--- src/rtl/timing_gen_if.sv ---
// Bundles the start/request inputs and beat/phase outputs of timing_gen.
// step_mode exists only when TIMING_SINGLE_STEP_EN is defined.
interface timing_gen_if;
    logic qd;
    logic short;
    logic long;
    logic stop;
`ifdef TIMING_SINGLE_STEP_EN
    logic step_mode;
`endif
    logic w1, w2, w3;
    logic t1, t2, t3;
    logic running;
    logic cycle_end;

    modport slave (
        input  qd, short, long, stop,
`ifdef TIMING_SINGLE_STEP_EN
        input  step_mode,
`endif
        output w1, w2, w3, t1, t2, t3, running, cycle_end
    );

    modport master (
        output qd, short, long, stop,
`ifdef TIMING_SINGLE_STEP_EN
        output step_mode,
`endif
        input  w1, w2, w3, t1, t2, t3, running, cycle_end
    );
endinterface

--- src/rtl/timing_gen.sv ---
// Beat/phase timing generator for the hardwired controller: one-hot beats W1..W3, phases T1..T3.
// Optional single-step halting at machine-cycle end is enabled by TIMING_SINGLE_STEP_EN.
//
// state | meaning
// IDLE  | after reset, waiting for a qd press; pending beat is W1
// RUN   | sequencing phases and beats
// HALT  | stopped by stop (or step_mode); qd resumes at the pending beat
module timing_gen #(
    parameter int unsigned PHASE_CLKS = 1
) (
    input  logic        clk,
    input  logic        clr,
    timing_gen_if.slave bus
);
    typedef enum logic [1:0] {
        IDLE = 2'd0,
        RUN  = 2'd1,
        HALT = 2'd2
    } state_t;

    localparam logic [2:0] W1   = 3'b001;
    localparam logic [2:0] W2   = 3'b010;
    localparam logic [2:0] W3   = 3'b100;
    localparam logic [2:0] T1   = 3'b001;
    localparam logic [2:0] T3   = 3'b100;
    localparam logic [3:0] LAST = 4'(PHASE_CLKS - 1);

    state_t     state_q, state_d;
    logic [2:0] beat_q, beat_d;
    logic [2:0] phase_q, phase_d;
    logic [2:0] pend_q, pend_d;
    logic [3:0] cnt_q, cnt_d;
    logic       sync1_q, sync1_d;
    logic       sync2_q, sync2_d;
    logic       sync3_q, sync3_d;

    logic       go;
    logic       beat_end;
    logic       halt;
    logic [2:0] next_beat;

    always_ff @(posedge clk or posedge clr) begin
        if (clr) begin
            state_q <= IDLE;
            beat_q  <= 3'b000;
            phase_q <= 3'b000;
            pend_q  <= W1;
            cnt_q   <= 4'd0;
            sync1_q <= 1'b0;
            sync2_q <= 1'b0;
            sync3_q <= 1'b0;
        end else begin
            state_q <= state_d;
            beat_q  <= beat_d;
            phase_q <= phase_d;
            pend_q  <= pend_d;
            cnt_q   <= cnt_d;
            sync1_q <= sync1_d;
            sync2_q <= sync2_d;
            sync3_q <= sync3_d;
        end
    end

    always_comb begin
        sync1_d  = bus.qd;
        sync2_d  = sync1_q;
        sync3_d  = sync2_q;
        go       = sync2_q & ~sync3_q;
        beat_end = (phase_q == T3) && (cnt_q == LAST);

        case (beat_q)
            W1:      next_beat = bus.short ? W1 : W2;
            W2:      next_beat = bus.long ? W3 : W1;
            default: next_beat = W1;
        endcase

`ifdef TIMING_SINGLE_STEP_EN
        halt = bus.stop | (bus.step_mode & (next_beat == W1));
`else
        halt = bus.stop;
`endif

        state_d = state_q;
        beat_d  = beat_q;
        phase_d = phase_q;
        pend_d  = pend_q;
        cnt_d   = cnt_q;

        case (state_q)
            IDLE, HALT: begin
                if (go) begin
                    state_d = RUN;
                    beat_d  = pend_q;
                    phase_d = T1;
                    cnt_d   = 4'd0;
                end
            end
            RUN: begin
                if (beat_end) begin
                    cnt_d = 4'd0;
                    if (halt) begin
                        // w/t are flops, so clearing them here drops them on the halting edge
                        state_d = HALT;
                        pend_d  = next_beat;
                        beat_d  = 3'b000;
                        phase_d = 3'b000;
                    end else begin
                        beat_d  = next_beat;
                        phase_d = T1;
                    end
                end else if (cnt_q == LAST) begin
                    phase_d = {phase_q[1:0], 1'b0};
                    cnt_d   = 4'd0;
                end else begin
                    cnt_d = cnt_q + 4'd1;
                end
            end
            default: begin
                state_d = IDLE;
                beat_d  = 3'b000;
                phase_d = 3'b000;
                pend_d  = W1;
                cnt_d   = 4'd0;
            end
        endcase
    end

    assign bus.w1        = beat_q[0];
    assign bus.w2        = beat_q[1];
    assign bus.w3        = beat_q[2];
    assign bus.t1        = phase_q[0];
    assign bus.t2        = phase_q[1];
    assign bus.t3        = phase_q[2];
    assign bus.running   = (state_q == RUN);
    assign bus.cycle_end = (state_q == RUN) && beat_end && (next_beat == W1);
endmodule
--- src/flat_wrapper.sv ---
// flat-port wrapper written by rule: the top's interface ports become plain ports
module timing_gen_flat 
#(
    parameter int unsigned PHASE_CLKS = 1
)
  (clk, clr, bus_qd, bus_short, bus_long, bus_stop, bus_w1, bus_w2, bus_w3, bus_t1, bus_t2, bus_t3, bus_running, bus_cycle_end);
  timing_gen_if bus_i ();
  input  logic clk;
  input  logic clr;
  input wire logic [$bits(bus_i.qd)-1:0] bus_qd;
  input wire logic [$bits(bus_i.short)-1:0] bus_short;
  input wire logic [$bits(bus_i.long)-1:0] bus_long;
  input wire logic [$bits(bus_i.stop)-1:0] bus_stop;
  output wire logic [$bits(bus_i.w1)-1:0] bus_w1;
  output wire logic [$bits(bus_i.w2)-1:0] bus_w2;
  output wire logic [$bits(bus_i.w3)-1:0] bus_w3;
  output wire logic [$bits(bus_i.t1)-1:0] bus_t1;
  output wire logic [$bits(bus_i.t2)-1:0] bus_t2;
  output wire logic [$bits(bus_i.t3)-1:0] bus_t3;
  output wire logic [$bits(bus_i.running)-1:0] bus_running;
  output wire logic [$bits(bus_i.cycle_end)-1:0] bus_cycle_end;
  assign bus_i.qd = bus_qd;
  assign bus_i.short = bus_short;
  assign bus_i.long = bus_long;
  assign bus_i.stop = bus_stop;
  assign bus_w1 = bus_i.w1;
  assign bus_w2 = bus_i.w2;
  assign bus_w3 = bus_i.w3;
  assign bus_t1 = bus_i.t1;
  assign bus_t2 = bus_i.t2;
  assign bus_t3 = bus_i.t3;
  assign bus_running = bus_i.running;
  assign bus_cycle_end = bus_i.cycle_end;
  timing_gen #(.PHASE_CLKS(PHASE_CLKS)) u_core (.clk(clk), .clr(clr), .bus(bus_i));
endmodule
--- config.mk ---
export PLATFORM = asap7
export DESIGN_NAME = timing_gen_flat
export DESIGN_NICKNAME = d
export VERILOG_FILES = /design/src/rtl/timing_gen_if.sv /design/src/rtl/timing_gen.sv /design/src/flat_wrapper.sv
export SDC_FILE = /design/constraint.sdc
export NUM_CORES = 1
export LEC_CHECK = 0
export ABC_AREA = 1
export BUFFER_PORTS_ARGS = -buffer_cell BUFx4_ASAP7_75t_R
export CAP_MARGIN = 20
export CORE_UTILIZATION = 62
export CORNER = BC
export DETAILED_ROUTE_END_ITERATION = 10
export PLACE_DENSITY_LB_ADDON = 0.05
export SLEW_MARGIN = 5
export SYNTH_ARGS = -nofsm -noshare
export SYNTH_HDL_FRONTEND = slang
export SYNTH_SLANG_ARGS = --single-unit
--- constraint.sdc ---
# times in ps, capacitances in fF
create_clock -name clk -period 240 [get_ports clk]
set_input_delay 12 -clock clk [delete_from_list [all_inputs] [get_ports clk]]
set_output_delay 12 -clock clk [all_outputs]
set_load 1 [all_outputs]
# After elaboration in Yosys (flattened, before gate mapping)
# Cells that the tools add are included.
[op_classes]
add_sub_neg = 1
mul = 0
div = 0
order_cmp = 0
eq_ne = 10
shift = 0
mux = 23
bitwise_logic = 3
reduce_logical = 10
[ops]
columns = ["cell", "n"]
rows = [
  ["two-way mux 3 bit", 9],
  ["case mux 3 bit (2 select lines)", 4],
  ["two-way mux 4 bit", 3],
  ["two-way mux 2 bit", 4],
  ["case mux 4 bit (2 select lines)", 1],
  ["equality test 3 x 1 -> 1 bit (second input constant)", 2],
  ["AND reduction 3 bit", 2],
  ["adder 4 x 1 -> 4 bit (second input constant)", 1],
  ["zero test 4 bit", 1],
  ["inequality test 2 x 1 -> 1 bit (second input constant)", 2],
  ["case mux 2 bit (2 select lines)", 1],
  ["AND reduction 2 bit", 2],
  ["equality test 3 x 2 -> 1 bit (second input constant)", 1],
  ["equality test 3 bit (second input constant)", 1],
  ["logical AND 1 bit", 3],
  ["inequality test 3 x 1 -> 1 bit (second input constant)", 1],
  ["equality test 2 x 1 -> 1 bit (second input constant)", 1],
  ["equality test 2 bit (second input constant)", 1],
  ["zero test 2 bit", 1],
  ["inequality test 2 bit (second input constant)", 1],
  ["inverter 1 bit", 2],
  ["OR reduction 2 bit", 1],
  ["AND 1 bit", 1],
  ["two-way mux 1 bit", 1],
]
[word_totals]
register_bits = 18
latchBits = 0
mem_bits_rw = 0
romBits = 0
input_bits = 6
output_inout_bits = 8
elab_cells = 55
mem_count = 0

# Longest topological paths before layout
# Gate-level depths: netlist of the first run.
[depth]
depth_word = 5
depth_mapped = 7
depth_no_buf = 7

# Worst setup path after synthesis of the first run
# Ideal clock, no wire load.
[synth_path]
path_type = "flip-flop to flip-flop"
from = "reg u_core.state_q[0]"
to = "reg u_core.state_q[0]"
setup_ps = 14.7
arrival_time_ps = 149.9
t_required_ps = 225.3
slack_ps = 75.5
path_stages_with_launch = 7
path_buffers = 0
synth_period_minus_slack_ps = 164.5
cell_sequence = "DFFASRHQNx1 INVx5 NAND2x2 INVx8 OAI21x1 NAND2x2 AND2x2"
[synth_via]
elab_cells_between_ends = 9
cone_classes = "eq/ne: 5; mux: 1; reduce/logical: 3"
[synth_rtl]
columns = ["item", "line_no", "source"]
rows = [
  ["start, declared", "timing_gen.sv:28", "state_t state_q, state_d;"],
  ["start signal, assigned", "timing_gen.sv:53", "state_q <= state_d;"],
  ["equality test 2 x 1 -> 1 bit (*)", "n/a", ""],
  ["via bus_running", "flat_wrapper.sv:20", "output wire logic [$bits(bus_i.running)-1:0] bus_running;"],
  ["inequality test 2 x 1 -> 1 bit (no line) / inequality test 2 bit (equally long branches)", "n/a", ""],
  ["AND reduction 3 bit (no line)", "n/a", ""],
]
# The timed path passes the listed nets; every way through them passes the cells marked *.
# A chain may end at the register's enable or synchronous reset.

# Worst setup path in the final report of the first run
[layout_path]
from = "reg u_core.state_q[0]"
to = "out bus_cycle_end"
[layout_via]
elab_chain_cells = 3
[layout_rtl]
columns = ["item", "line_no", "source"]
rows = [
  ["equality test 2 x 1 -> 1 bit", "timing_gen.sv:135", "assign bus.cycle_end = (state_q == RUN) && beat_end && (next_beat == W1);"],
  ["logical AND 1 bit (2 in series)", "timing_gen.sv:135", ""],
  ["end, declared", "flat_wrapper.sv:21", "output wire logic [$bits(bus_i.cycle_end)-1:0] bus_cycle_end;"],
]
# Every way passes these cells.

==> results of run 1 <==
[power by group]
part / internal (uW) / switching (uW)
Combinational: 106 / 199
Clock: 35.6 / 35.3
Sequential: 128 / 32.7
[metal layers]
layer | share of wire, % | GRT usage, % | wire length [um] | up-vias
M7 | 0 | 0 | 0 | -
M5 | 2.9 | 2.41 | 7 | 0
M4 | 9.2 | 2.27 | 22 | 10
M1 | - | - | - | 404
M3 | 49 | 13.2 | 118 | 61
M6 | 0 | 0 | 0 | 0
M2 | 38 | 15.0 | 90 | 546
[synth_stat cells (all sizes together)]
| cell type | instances |
|---|---|
| AO32 | 1 |
| TIEHI | 1 |
| AOI21 | 5 |
| NOR2 | 13 |
| AOI22 | 2 |
| AND4 | 1 |
| OA21 | 2 |
| INV | 22 |
| NAND2 | 23 |
| AO21 | 1 |
| AND2 | 2 |
| DFFASRHQN | 18 |
| NAND3 | 4 |
| OAI21 | 17 |
[final cells by class]
cell class                 instances  share of cell area [%]
clock buffer                       4                    2.04
tie                               18                    4.08
multi-input combinational         71                    39.2
tap                               36                    5.43
timing repair buffer              15                    7.62
sequential                        18                    35.3
inverter                          22                    6.26
[sequential cells by signal, indices dropped and copies added, names as in the netlist]
| signal | cells |
|---|---|
| u_core.beat_q | 3 |
| u_core.cnt_q | 4 |
| u_core.pend_q | 3 |
| u_core.phase_q | 3 |
| u_core.state_q | 2 |
| u_core.sync1_q | 1 |
| u_core.sync2_q | 1 |
| u_core.sync3_q | 1 |
[layout by cell type, fill, tap and decap left out]
cell type / count
AND2x2: 2
AND4x2: 1
AO21x1: 1
AO32x1: 1
AOI21x1: 5
AOI22x1: 2
BUFx2: 5
BUFx4: 13
BUFx8: 1
DFFASRHQNx1: 18
INVx1: 16
INVx2: 3
INVx4: 1
INVx5: 1
INVx8: 1
NAND2x1: 19
NAND2x2: 4
NAND3x1: 4
NOR2x1: 13
OA21x2: 2
OAI21x1: 17
TIEHIx1: 18
[how the worst max path moves through the flow]
stage,end,slack [ps],cells after the start,start
2_1_floorplan,u_core.state_q[0]$_DFFE_PP0P_,75,6,u_core.state_q[0]$_DFFE_PP0P_
3_5_place_dp,u_core.phase_q[0]$_DFFE_PP0P_,66,6,u_core.state_q[0]$_DFFE_PP0P_
5_1_grt,bus_cycle_end,30,5,u_core.state_q[0]$_DFFE_PP0P_
6_report,bus_cycle_end,37,5,u_core.state_q[0]$_DFFE_PP0P_
3_3_place_gp,u_core.state_q[0]$_DFFE_PP0P_,71,6,u_core.state_q[0]$_DFFE_PP0P_
4_1_cts,bus_cycle_end,37,5,u_core.state_q[0]$_DFFE_PP0P_
[logic make-up after synthesis]
logic type	Yosys count	synth area share, %
DFF	18	43.6
and+or+nand+nor	43	27.6
AOI/OAI and AO/OA	28	20.9
buffers and inverters	22	7.73
other	1	0.279
[timing repair]
action / 4_1_cts / 5_1_grt
resized for setup: 0 / 0
hold buffers: 2 / 0
endpoints found under the hold margin: 1 / 0
endpoints found under the setup margin: 0 / 0
[worst max-delay path, stage by stage (launching register included)]
cell         delay, ps
DFFASRHQNx1         62
INVx5               16
NAND2x2             21
INVx8               13
AND4x2              26
BUFx4               18
[per-stage QoR]
step / instances / util [%] / setup slack (ps) / hold WS, ps
after floorplan: 129 / - / 75.5 / 2.03
final: 184 / 80.0 / 37.3 / 4.06
after global placement: 178 / 77.8 / 70.7 / 18.3
after global routing: 184 / 80.0 / 30.1 / 1.61
after detailed placement: 178 / 77.8 / 65.8 / 18.4
after CTS: 184 / 80.0 / 36.9 / 3.21
==> flow_summary.yaml, run 1 <==
run_status:
  status: "completed"
clock_network:
  cts_sinks: 18
  clkLatencyLatePin_ps: 33
  cts_tree: "done"
  cts.clk_slew.worst_paths_ps: 23
  cts_setup_buffers: 0
  cts_buffer_depth: 2
  numCtsBuffers: 3
  htreeDepth: 1
  ctsRootBufferMaster: "BUFx2"
worst_setup_path:
  path_max_fanout: 8
  ff2ff_path_depth: 6
  cp.arrival_ps: 191
  cp-start-kind: "flop"
  rr_startpoint: "u_core.state_q[0]$_DFFE_PP0P_"
  r2r_slack_ps: 59
  path_class: "reg2out"
  reg2reg_to: "u_core.phase_q[0]$_DFFE_PP0P_"
  worst_ep_required_time_ps: 228
  cp-end-kind: "primary output"
route:
  wirelength_um: 239
  wl_per_cell_um: 1.30
  drtIter0Drc: 6
  drc_errors: 0
  ant_nets: 0
  vias: 1021
  vias_per_cell: 5.55
  firstDrtPassIters: 2
grt:
  grt_pass1_vias: 976
  grt_max_degree: 19
  grt_remaining_overflow: 0
  grt_pass1_wl_um: 424
  track_usage_pct: 6.68
synthesis:
  synth_area_leaders: "DFFASRHQNx1 44%, OAI21x1 13%, NAND2x1 11%"
  synth_area_leader_cell: "DFFASRHQNx1"
  synth.top_cell.area_share_pct: 43.6
  synthDistinctLibCells: 19
  yosysSeqAreaShare_pct: 43.6
  syn_area_um2: 15.7
  yosysWarnings: 1
  post_synth.cell_area_avg_um2: 0.140
  ys_ff_latch: 18
  netlist_instances: 112
power_and_ir_drop:
  pwr_density_cell_nw_per_um2: 27800
  peakVddDrop_uv: 13700
  power.leakage_uw: 0.00919
  total_power_uw: 537
floorplanning:
  die_w_um: 7.03
  die-area_um2: 49.4
  io_pins: 14
  die_h_um: 7.03
  start_util_pct: 64.9
  core_um2: 24.1
  num_rows: 18
hold_path:
  min_from: "bus_qd"
  hp-class: "in2reg"
  holdPathStages: 3
  hold_end: "u_core.sync1_q$_DFF_PP0_"
sta:
  hold_viol: 0
  final.setup.tns_ps: 0
  rsz0062_at_grt: "false"
  slew-limit-headroom_pct: 64.7
  min_period_ps: 203
  finalClockSkew_ps: 2.33
  min_period_over_period_pct: 84.5
  clock.fmax_ghz: 4.93
  drv_slew: 0
  setup_viol: 0
  worst_slew_pin_slew_ps: 113
cells_and_area:
  design_area_um2: 19.3
  fillers: 119
  drive_gt1_share_pct: 23.0
  multiInputGateArea_um2: 7.58
  antenna-diode-count: 0
  seq_area_um2: 6.82
  nNetsFinal: 155
  area_growth_pct: 23.4
placed_design:
  io_buffers: 13
  postPlaceCellArea_um2: 18.8
  dp_hpwl_um: 202
  gp_congestion: 0.491
flow_run:
  maxCapViolations: 0
Note: power is estimated with default switching activity, not from simulation.
==> inputs of run 2 (changes only) <==
- CORE_UTILIZATION: 62 -> 57
- clock period: 240 -> 210 ps (I/O delays scaled with it)
==> flow_summary.yaml, run 2 (synthesis gave the netlist of run 1 again) <==
placed_design:
  gp_congestion: 0.488
  io_buffers: 13
  dp_cells: 182
  postPlaceCellArea_um2: 19.0
  dp_hpwl_um: 203
route:
  vias_per_cell: 5.42
  drtIter0Drc: 32
  drc_errors: 0
  wirelength_um: 251
  wl_per_cell_um: 1.33
  vias: 1025
  wl_m3_um: 128
  firstDrtPassIters: 2
  wl_m2_um: 89
  ant_nets: 0
  wl_m4_um: 25
sta:
  worst_slew_pin_slew_ps: 51.7
  clock.fmax_ghz: 4.98
  drv_slew: 0
  min_period_ps: 201
  slew-limit-headroom_pct: 83.8
  finalClockSkew_ps: 2.65
  final.setup.tns_ps: 0
  min_period_over_period_pct: 95.6
  setup_viol: 0
  hold_viol: 0
  rsz0062_at_grt: "false"
grt:
  grt_max_degree: 19
  grt_pass1_vias: 968
  grt_pass1_wl_um: 437
  grt_remaining_overflow: 0
  track_usage_pct: 6.78
cells_and_area:
  nNetsFinal: 158
  design_area_um2: 19.6
  largest_reg_flops: 4
  drive_gt1_share_pct: 24.5
  fillers: 141
  top_register: "u_core.cnt_q"
  final_common_cell: "NAND2x1"
  seq_area_um2: 6.82
  multiInputGateArea_um2: 7.58
  final_cell_mix: "19 x NAND2x1, 18 x DFFASRHQNx1, 18 x TIEHIx1"
  fin_cells: 189
  antenna-diode-count: 0
  area_growth_pct: 25.3
flow_run:
  maxCapViolations: 0
floorplanning:
  num_rows: 19
  core_um2: 26.6
  die_w_um: 7.24
  die_h_um: 7.24
  io_pins: 14
  die-area_um2: 52.4
  start_util_pct: 58.9
worst_setup_path:
  cp.arrival_ps: 190
  cp-start-kind: "flop"
  cp-end-kind: "primary output"
  worst_ep_required_time_ps: 200
  path_max_fanout: 8
  path_class: "reg2out"
clock_network:
  numCtsBuffers: 3
  cts_resized: 0
  ctsRootBufferMaster: "BUFx2"
  clkLatencyLatePin_ps: 34
  cts_sinks: 18
  cts_buffer_depth: 2
  cts.clk_slew.worst_paths_ps: 23
  cts_tree: "done"
  htreeDepth: 1
hold_path:
  hp-class: "in2reg"
power_and_ir_drop:
  power.leakage_uw: 0.00936
  peakVddDrop_uv: 11300
  pwr_density_cell_nw_per_um2: 31500
run_status:
  status: "completed"
run 2: area by class of cell:
| type | count | area share, % |
|---|---|---|
| timing repair buffer | 18 | 8.77 |
| tie | 18 | 4.01 |
| clock buffer | 4 | 2.01 |
| inverter | 22 | 6.17 |
| tap | 38 | 5.65 |
| sequential | 18 | 34.8 |
| multi-input combinational | 71 | 38.6 |
run 2: final timing paths:
check                                                 to  depth (start not counted)                     startpoint  slack, ps
min in group asynchronous       u_core.sync3_q$_DFF_PP0_                          4                            clr          9
max in group asynchronous   u_core.pend_q[0]$_DFFE_PP1P_                          4                            clr        175
setup reg to reg           u_core.state_q[0]$_DFFE_PP0P_                          6  u_core.state_q[0]$_DFFE_PP0P_         34
setup / recovery                           bus_cycle_end                          5  u_core.state_q[0]$_DFFE_PP0P_          9
hold / removal                  u_core.sync1_q$_DFF_PP0_                          3                         bus_qd          2
hold reg to reg                 u_core.sync2_q$_DFF_PP0_                          1       u_core.sync1_q$_DFF_PP0_         33
run 2: metrics by stage:
stage          hold WS, ps  utilization (%)  power [uW]  setup slack [ps]
2_1_floorplan        0.528                -         467              45.5
3_3_place_gp          16.8             71.5         537              40.3
3_5_place_dp          16.8             71.5         541              37.5
4_1_cts               1.49             73.8         623              8.70
5_1_grt              0.387             73.8         642              2.54
6_report              2.48             73.8         618              9.24
run 2: critical path: stages, from the launching register on:
cell and delay, ps:
DFFASRHQNx1 61, INVx5 16, NAND2x2 21, INVx8 13, AND4x2 26, BUFx4 18
run 2: what timing repair did:
item,in CTS,in global routing
endpoints found under the hold margin,18,0
hold buffers,3,0
setup endpoints to repair,0,0
setup buffers,0,0
run 2: where the power goes:
part | total (uW) | switching (uW) | internal [uW] | leakage [uW]
sequential | 183 | 36.1 | 147 | 0.00194
combinational | 354 | 229 | 125 | 0.00713
clock | 81.6 | 40.9 | 40.7 | 0.000283
run 2: layer usage:
layer / vias to the layer above / global-route usage [%] / share of wire [%]
M1: 410 / - / -
M2: 548 / 14.6 / 35
M3: 59 / 13.5 / 51
M4: 8 / 2.52 / 10
M5: 0 / 2.66 / 2.8
M6: 0 / 0 / 0
M7: - / 0 / 0
==> inputs of run 3 (changes only) <==
- SETUP_SLACK_MARGIN: not set -> 10.0
==> flow_summary.yaml, run 3 (synthesis gave the netlist of run 1 again) <==
cells_and_area:
  seq_area_um2: 6.82
  area_growth_pct: 29.8
  largest_reg_flops: 4
  fillers: 135
  drive_gt1_share_pct: 28.3
  final_cell_mix: "19 x NAND2x1, 18 x DFFASRHQNx1, 18 x TIEHIx1"
  multiInputGateArea_um2: 7.58
  nNetsFinal: 166
  top_register: "u_core.cnt_q"
  antenna-diode-count: 0
  final_common_cell: "NAND2x1"
worst_setup_path:
  r2r_slack_ps: 39
  path_class: "reg2out"
  cp-start-kind: "flop"
  rr_startpoint: "u_core.cnt_q[3]$_DFFE_PP0P_"
  worst_ep_required_time_ps: 200
  cp-end-kind: "primary output"
  ff2ff_path_depth: 6
  reg2reg_to: "u_core.state_q[0]$_DFFE_PP0P_"
  cp.arrival_ps: 181
  path_max_fanout: 3
sta:
  hold_viol: 0
  finalClockSkew_ps: 2.68
  holdWs_ps: 2.45
  slew-limit-headroom_pct: 83.4
  setup_viol: 0
  rsz0062_at_grt: "false"
  min_period_ps: 191
  drv_slew: 0
  min_period_over_period_pct: 91.1
  clock.fmax_ghz: 5.22
  worst_slew_pin_slew_ps: 53.2
  final.setup.tns_ps: 0
power_and_ir_drop:
  p_clk_share_pct: 12.4
  swShare_pct: 48.0
  pwr_density_cell_nw_per_um2: 32400
  peakVddDrop_uv: 12600
  power.leakage_uw: 0.0100
  intPower_uw: 342
  combPwrFrac_pct: 60.1
  p_seq_share_pct: 27.5
  switchingPower_uw: 316
route:
  drc_errors: 0
  wirelength_um: 264
  vias: 1060
  drtIter0Drc: 39
  firstDrtPassIters: 3
  ant_nets: 0
  wl_per_cell_um: 1.34
  wl_m4_um: 27
  wl_m3_um: 139
  vias_per_cell: 5.38
  highest_layer: "M5"
  wl_m2_um: 89
floorplanning:
  die_w_um: 7.24
  die_h_um: 7.24
  io_pins: 14
  num_rows: 19
  start_util_pct: 58.9
  core_um2: 26.6
  die-area_um2: 52.4
flow_run:
  maxCapViolations: 0
clock_network:
  htreeDepth: 1
  cts_sinks: 18
  cts_buffer_depth: 2
  numCtsBuffers: 3
  cts.clk_slew.worst_paths_ps: 24
  cts_resized: 0
  cts_tree: "done"
  clkLatencyLatePin_ps: 34
  ctsRootBufferMaster: "BUFx2"
grt:
  grt_pass1_wl_um: 444
  grt_max_degree: 19
  grt_remaining_overflow: 0
  grt_pass1_vias: 990
  track_usage_pct: 6.89
placed_design:
  dp_hpwl_um: 203
  gp_congestion: 0.488
  io_buffers: 13
hold_path:
  hp-class: "in2reg"
  hold_end: "u_core.sync1_q$_DFF_PP0_"
  min_from: "bus_qd"
  holdPathStages: 3
run_status:
  status: "completed"
[run 3: cell types whose count changed in the layout (fill, tap and decap cells not counted)]
cell | previous run | this run
BUFx3 | 2 | 10
[run 3: how the worst max path moves through the flow]
stage                                             start                             to
after floorplan           u_core.state_q[0]$_DFFE_PP0P_  u_core.state_q[0]$_DFFE_PP0P_
after global placement    u_core.state_q[0]$_DFFE_PP0P_  u_core.state_q[0]$_DFFE_PP0P_
final                      u_core.beat_q[1]$_DFFE_PP0P_                  bus_cycle_end
after detailed placement  u_core.state_q[0]$_DFFE_PP0P_  u_core.state_q[0]$_DFFE_PP0P_
after CTS                  u_core.beat_q[0]$_DFFE_PP0P_                  bus_cycle_end
after global routing       u_core.beat_q[1]$_DFFE_PP0P_                  bus_cycle_end
[run 3: timing repair]
item / CTS / global route
hold buffers: 3 / 0
setup buffers: 1 / 7
pin swaps: 0 / 3
endpoints found under the setup margin: 1 / 1
endpoints found under the hold margin: 18 / 0
[run 3: area by class of cell]
cell class	count	share of cell area, %
multi-input combinational	71	37.3
clock buffer	4	1.94
tap	38	5.45
inverter	22	5.95
tie	18	3.87
timing repair buffer	26	11.9
sequential	18	33.6
[run 3: worst max-delay path: stages, from the launching register on]
cell,delay (ps)
DFFASRHQNx1,50
INVx2,12
NAND2x1,10
NOR2x1,15
NOR2x1,15
AND4x2,26
BUFx4,18
[run 3: stage by stage]
stage | setup slack, ps | util (%) | total power, uW | area (um^2) | cells
global route | 11.8 | 76.4 | 683 | 20.3 | 197
floorplan | 45.5 | - | 467 | 16.4 | 129
detailed placement | 37.5 | 71.5 | 541 | 19.0 | 182
finish | 18.6 | 76.4 | 658 | 20.3 | 197
CTS | 11.3 | 74.1 | 628 | 19.7 | 190
global placement | 40.3 | 71.5 | 537 | 19.0 | 182
[run 3: power by group through the flow]
stage / sequential [uW] / clock (uW) / combinational (uW)
final: 181 / 81.8 / 395
after global routing: 182 / 87.3 / 413
after CTS: 181 / 83.1 / 364
after detailed placement: 187 / 0 / 354
after global placement: 186 / 0 / 351
after floorplan: 184 / 0 / 283
[run 3: per-layer routing]
metal | up-vias | global-route usage [%]
M7 | - | 0
M6 | 0 | 0
M5 | 0 | 2.66
M4 | 8 | 2.52
M3 | 53 | 14.2
M2 | 573 | 14.5
M1 | 426 | -
